`src/rtl/buzzer_seq_ctrl.sv`:
```
// Note sequencer for the buzzer: fetches packed note words, plays tone/rest for beats*BEAT_DIV cycles.
// Optional macro BUZZ_LOOP_EN adds a 'loop' input that restarts the song at the end marker.
module buzzer_seq_ctrl #(
    parameter int unsigned ADDR_W        = 8,
    parameter int unsigned DATA_W        = 16,
    parameter int unsigned BEAT_W        = 4,
    parameter int unsigned TONE_PRESCALE = 16,
    parameter int unsigned BEAT_DIV      = 1000000
) (
    input  logic              clk,
    input  logic              rst_n,
    input  logic              start,
    input  logic [ADDR_W-1:0] start_addr,
    input  logic              pause,
    input  logic              abort,
    output logic              mem_req,
    output logic [ADDR_W-1:0] mem_addr,
    input  logic              mem_ack,
    input  logic [DATA_W-1:0] mem_rdata,
    output logic              buzz_out,
    output logic              busy,
    output logic              done
`ifdef BUZZ_LOOP_EN
    ,
    input  logic              loop
`endif
);

    localparam int unsigned TONE_W = DATA_W - BEAT_W;
    localparam int unsigned TCNT_W = TONE_W + $clog2(TONE_PRESCALE + 1);
    localparam int unsigned BP_W   = (BEAT_DIV > 1) ? $clog2(BEAT_DIV) : 1;

    typedef enum logic [1:0] {IDLE, FETCH, PLAY, PAUSED} state_e;

    state_e            state_q;
    logic [ADDR_W-1:0] addr_q, first_q;
    logic [TONE_W-1:0] tone_q;
    logic [BEAT_W-1:0] beats_q;
    logic [TCNT_W-1:0] tone_cnt_q, tone_cnt_d, tone_lim;
    logic [BP_W-1:0]   beat_pre_q, beat_pre_d;
    logic [BEAT_W-1:0] beat_cnt_q, beat_cnt_d;
    logic              phase_q, phase_d;
    logic              mem_req_q, buzz_q, busy_q, done_q;
    logic              tone_tc, beat_tc, note_end, loop_en;
    logic [TONE_W-1:0] word_tone;
    logic [BEAT_W-1:0] word_beats;

`ifdef BUZZ_LOOP_EN
    assign loop_en = loop;
`else
    assign loop_en = 1'b0;
`endif

    assign word_tone  = mem_rdata[TONE_W-1:0];
    assign word_beats = mem_rdata[DATA_W-1 -: BEAT_W];

    // A rest (tone 0) never reaches terminal count, so the drive stays low.
    assign tone_lim = TCNT_W'(tone_q) * TCNT_W'(TONE_PRESCALE);
    assign tone_tc  = (tone_q != '0) && (tone_cnt_q == tone_lim - TCNT_W'(1));
    assign beat_tc  = (beat_pre_q == BP_W'(BEAT_DIV - 1));
    assign note_end = beat_tc && (beat_cnt_q == beats_q - BEAT_W'(1));

    always_comb begin
        tone_cnt_d = tone_tc ? '0 : tone_cnt_q + TCNT_W'(1);
        phase_d    = phase_q ^ tone_tc;
        beat_pre_d = beat_tc ? '0 : beat_pre_q + BP_W'(1);
        beat_cnt_d = beat_tc ? beat_cnt_q + BEAT_W'(1) : beat_cnt_q;
    end

    always_ff @(posedge clk or negedge rst_n) begin
        if (!rst_n) begin
            state_q    <= IDLE;
            addr_q     <= '0;
            first_q    <= '0;
            tone_q     <= '0;
            beats_q    <= '0;
            tone_cnt_q <= '0;
            beat_pre_q <= '0;
            beat_cnt_q <= '0;
            phase_q    <= 1'b0;
            mem_req_q  <= 1'b0;
            buzz_q     <= 1'b0;
            busy_q     <= 1'b0;
            done_q     <= 1'b0;
        end else begin
            done_q <= 1'b0;
            if (abort && state_q != IDLE) begin
                state_q   <= IDLE;
                mem_req_q <= 1'b0;
                buzz_q    <= 1'b0;
                busy_q    <= 1'b0;
            end else begin
                case (state_q)
                    IDLE: if (start) begin
                        addr_q    <= start_addr;
                        first_q   <= start_addr;
                        mem_req_q <= 1'b1;
                        busy_q    <= 1'b1;
                        state_q   <= FETCH;
                    end
                    FETCH: if (mem_ack) begin
                        if (mem_rdata == '0) begin
                            done_q <= 1'b1;
                            // Looping an empty song would spin forever; treat it as a plain end.
                            if (loop_en && addr_q != first_q) begin
                                addr_q <= first_q;
                            end else begin
                                mem_req_q <= 1'b0;
                                busy_q    <= 1'b0;
                                state_q   <= IDLE;
                            end
                        end else begin
                            tone_q     <= word_tone;
                            beats_q    <= (word_beats == '0) ? BEAT_W'(1) : word_beats;
                            tone_cnt_q <= '0;
                            beat_pre_q <= '0;
                            beat_cnt_q <= '0;
                            phase_q    <= 1'b0;
                            buzz_q     <= 1'b0;
                            mem_req_q  <= 1'b0;
                            state_q    <= PLAY;
                        end
                    end
                    PLAY: begin
                        if (note_end) begin
                            addr_q    <= addr_q + ADDR_W'(1);
                            buzz_q    <= 1'b0;
                            mem_req_q <= 1'b1;
                            state_q   <= FETCH;
                        end else begin
                            tone_cnt_q <= tone_cnt_d;
                            beat_pre_q <= beat_pre_d;
                            beat_cnt_q <= beat_cnt_d;
                            phase_q    <= phase_d;
                            if (pause) begin
                                buzz_q  <= 1'b0;
                                state_q <= PAUSED;
                            end else begin
                                buzz_q <= phase_d;
                            end
                        end
                    end
                    PAUSED: if (!pause) begin
                        // Resume with the phase held across the pause.
                        buzz_q  <= phase_q;
                        state_q <= PLAY;
                    end
                    default: state_q <= IDLE;
                endcase
            end
        end
    end

    assign mem_req  = mem_req_q;
    assign mem_addr = addr_q;
    assign buzz_out = buzz_q;
    assign busy     = busy_q;
    assign done     = done_q;

endmodule
```
`config.mk`:
```
export PLATFORM = ihp-sg13g2
export DESIGN_NAME = buzzer_seq_ctrl
export DESIGN_NICKNAME = d
export VERILOG_FILES = /design/src/rtl/buzzer_seq_ctrl.sv
export SDC_FILE = /design/constraint.sdc
export NUM_CORES = 1
export LEC_CHECK = 0
export BUFFER_PORTS_ARGS = -buffer_cell sg13g2_buf_4
export CORE_UTILIZATION = 41
export CTS_CLUSTER_DIAMETER = 60
export DETAILED_ROUTE_END_ITERATION = 10
export SLEW_MARGIN = 20
export SYNTH_ARGS = -nofsm -noshare
export SYNTH_HDL_FRONTEND = slang
export SYNTH_SLANG_ARGS = --single-unit
export TNS_END_PERCENT = 30
```
`constraint.sdc`:
```
create_clock -name clk -period 2 [get_ports clk]
set_input_delay 0.2 -clock clk [delete_from_list [all_inputs] [get_ports clk]]
set_output_delay 0.2 -clock clk [all_outputs]
set_load 0.01 [all_outputs]
```
==> metrics <==
Synth top area share=42.4%; Crit Reg-Reg Endpoint=beat_pre_q[19]$_DFFE_PN0P_; crit-path max FO=8; most frequent cells in the layout=77 x o21ai_1, 72 x dfrbpq_1, 45 x buf_1; ANT cells=0; Die Width=177 um; synthesized netlist cell count=542; Max Freq=561 MHz; share of layout cells above drive strength 1=11.2%; Core Region=19900 sq um; Main synth FF type=dfrbpq_1; H-tree depth=4; leak pwr=0.710 uW; Max Clock Skew=5.55 ps; residual DRC count=0; final design utilization=47.4%; Seq/Total Area, Yosys=42.4%; worst skew pair latency=290 ps; FF-to-FF path depth=9; Slew HR=84.7%; final WL=15000 um; max-fanout violation count=1; first-pass GRT wire length=24600 um; Period Utilization, post-route=89.1%; initial DRC count=211; Final Cell Area=9410 sq um; Netlist cell types=33; Longest Clk Path Bufs=2; r2r setup slk=220 ps; Hold Crit Class=in -> reg; Startpoint Class=register; drt first pass iters=4; die area=31500 sq um; most common cell after layout, fill and taps aside=o21ai_1; Die Ht=177 um; final net count=630; largest net degree at the start of global routing=17; Hold EP=done$_DFF_PN0_; # clock sinks=72; largest area contributor in the netlist=dfrbpq_1; fin. max-slew vios=0; Worst Tran Pin Value=384 ps; hold buffer count at CTS=0; Area contributors post-synth=dfrbpq_1 42%, o21ai_1 8.4%, nand4_1 5.1%; Peak supply drop=10.3 mV; Critical Path AT=1930 ps; CTS tree=done; Place WS=159 ps; worst setup margin=219 ps; total power=5800 uW; status=complete, but fails checks; Final min period=1780 ps; placed inst area=8620 sq um; post-synthesis register bit count=72; Final Setup Violations=0; total gr overflow=0; Reg area=3530 sq um; wire length per cell=24.8 um; CP Launch Point=beat_pre_q[2]$_DFFE_PN0P_; Mapped Area=8320 sq um; via/cell ratio=6.55; failing checks=max-fanout violations; Syn Area/Cell=15.4 sq um; HPWL Detailed=11500 um; WP data required=2150 ps; gpl congestion=0.513; min-delay src=abort; worst reg2reg startpoint=beat_pre_q[2]$_DFFE_PN0P_; Filler Cell Count=1167; antenna-violating nets left=0; Final Hold Viols=0; CP Capture Type=register; gr usage total=6.70%; Multi-input gate area=3980 sq um; Synth Net Count=572; Reg clk slew, reported paths=30 ps; Num CTS Buffers=17; max-cap violation count=0; RSZ-0062 raised after global routing=false; port bufs=41; vias in the first global route=3961; Setup TNS=0 ps; clk root buf=buf_8; yosys warns=1; initial antenna violation count=0; hold path cells=2; kind of critical path=reg -> reg; Tap Cells=0; IO Count=42; row count=37; Area growth, synth to finish=13.1%; Initial Util=41.9%; PD cells=617 nW/um^2; vias=3972
kinds of logic after synthesis:
family | count (synthesis) | share of synthesized area, %
AND/OR/NAND/NOR | 241 | 27.5
multiplexers | 19 | 4.14
flip-flops | 72 | 42.4
buffers and inverters | 76 | 9.79
AO/OA/AOI/OAI | 122 | 14.1
XOR/XNOR | 12 | 2.09
critical path, stage by stage (launching register included):
cell      delay (ps)
dfrbpq_1         210
and4_1           270
and3_1           190
nand4_1          200
o21ai_1          190
a21o_2           200
buf_8            100
buf_2            120
o21ai_1           90
o21ai_1           50
per-stage QoR:
stage          hold WS, ps  std cells
2_1_floorplan          270        542
3_3_place_gp           286        581
3_5_place_dp           288        581
4_1_cts               49.7        606
5_1_grt               45.6        606
6_report              66.7        606
area by class of cell:
| type | instances | share of cell area [%] |
|---|---|---|
| inverters | 25 | 1.45 |
| clock buffers | 17 | 7.96 |
| flip-flops and latches | 72 | 37.5 |
| clock inverters | 8 | 0.463 |
| repair buffers | 90 | 10.3 |
| multi-input cells | 394 | 42.3 |
per-layer routing:
metal	GRT usage, %	routed length, um
Metal5	0	0
Metal4	0.0287	525
Metal3	10.0	6350
Metal2	17.6	8160
registers in the layout (all words and copies together) (netlist names):
register	flops
beats_q	4
busy	1
tone_cnt_q	17
mem_addr	8
state_q	2
done	1
buzz_out	1
tone_q	12
beat_pre_q	20
mem_req	1
phase_q	1
beat_cnt_q	4
cells in the mapped netlist (4+ instances only):
cell type and instances:
nor4_1 11, nand4_1 39, o21ai_1 77, buf_2 13, xnor2_1 9, nor2_1 34
nand2b_1 13, a22oi_1 7, buf_1 16, nand2_1 39, dfrbpq_1 72, and2_1 15
a21o_1 10, nor3_1 12, and4_1 5, buf_8 7, nand3b_1 5, mux2_1 19
a21oi_1 24, or3_1 5, nand3_1 32, inv_1 25, or4_1 4, or2_1 9
nor2b_1 11, buf_4 13
power breakdown:
| part | switching [uW] | internal, uW |
|---|---|---|
| clock network | 509 | 1210 |
| logic | 698 | 628 |
| registers | 299 | 2460 |
| total | 1510 | 4300 |
worst max path at each step:
stage                                 endpoint  slack [ps]  cells past startpoint
finish              beat_pre_q[19]$_DFFE_PN0P_         220                      9
global route        beat_pre_q[19]$_DFFE_PN0P_          30                      9
CTS                 beat_pre_q[19]$_DFFE_PN0P_         130                      9
detailed placement  beat_pre_q[18]$_DFFE_PN0P_         160                      9
global placement    beat_pre_q[18]$_DFFE_PN0P_         190                      9
floorplan           beat_pre_q[17]$_DFFE_PN0P_         540                      9
repair_timing:
action                                  in CTS  in global routing
gates resized for setup                      0                  1
setup buffers                                0                  0
endpoints found under the setup margin       0                  6
Note: power is estimated with default switching activity, not from simulation.
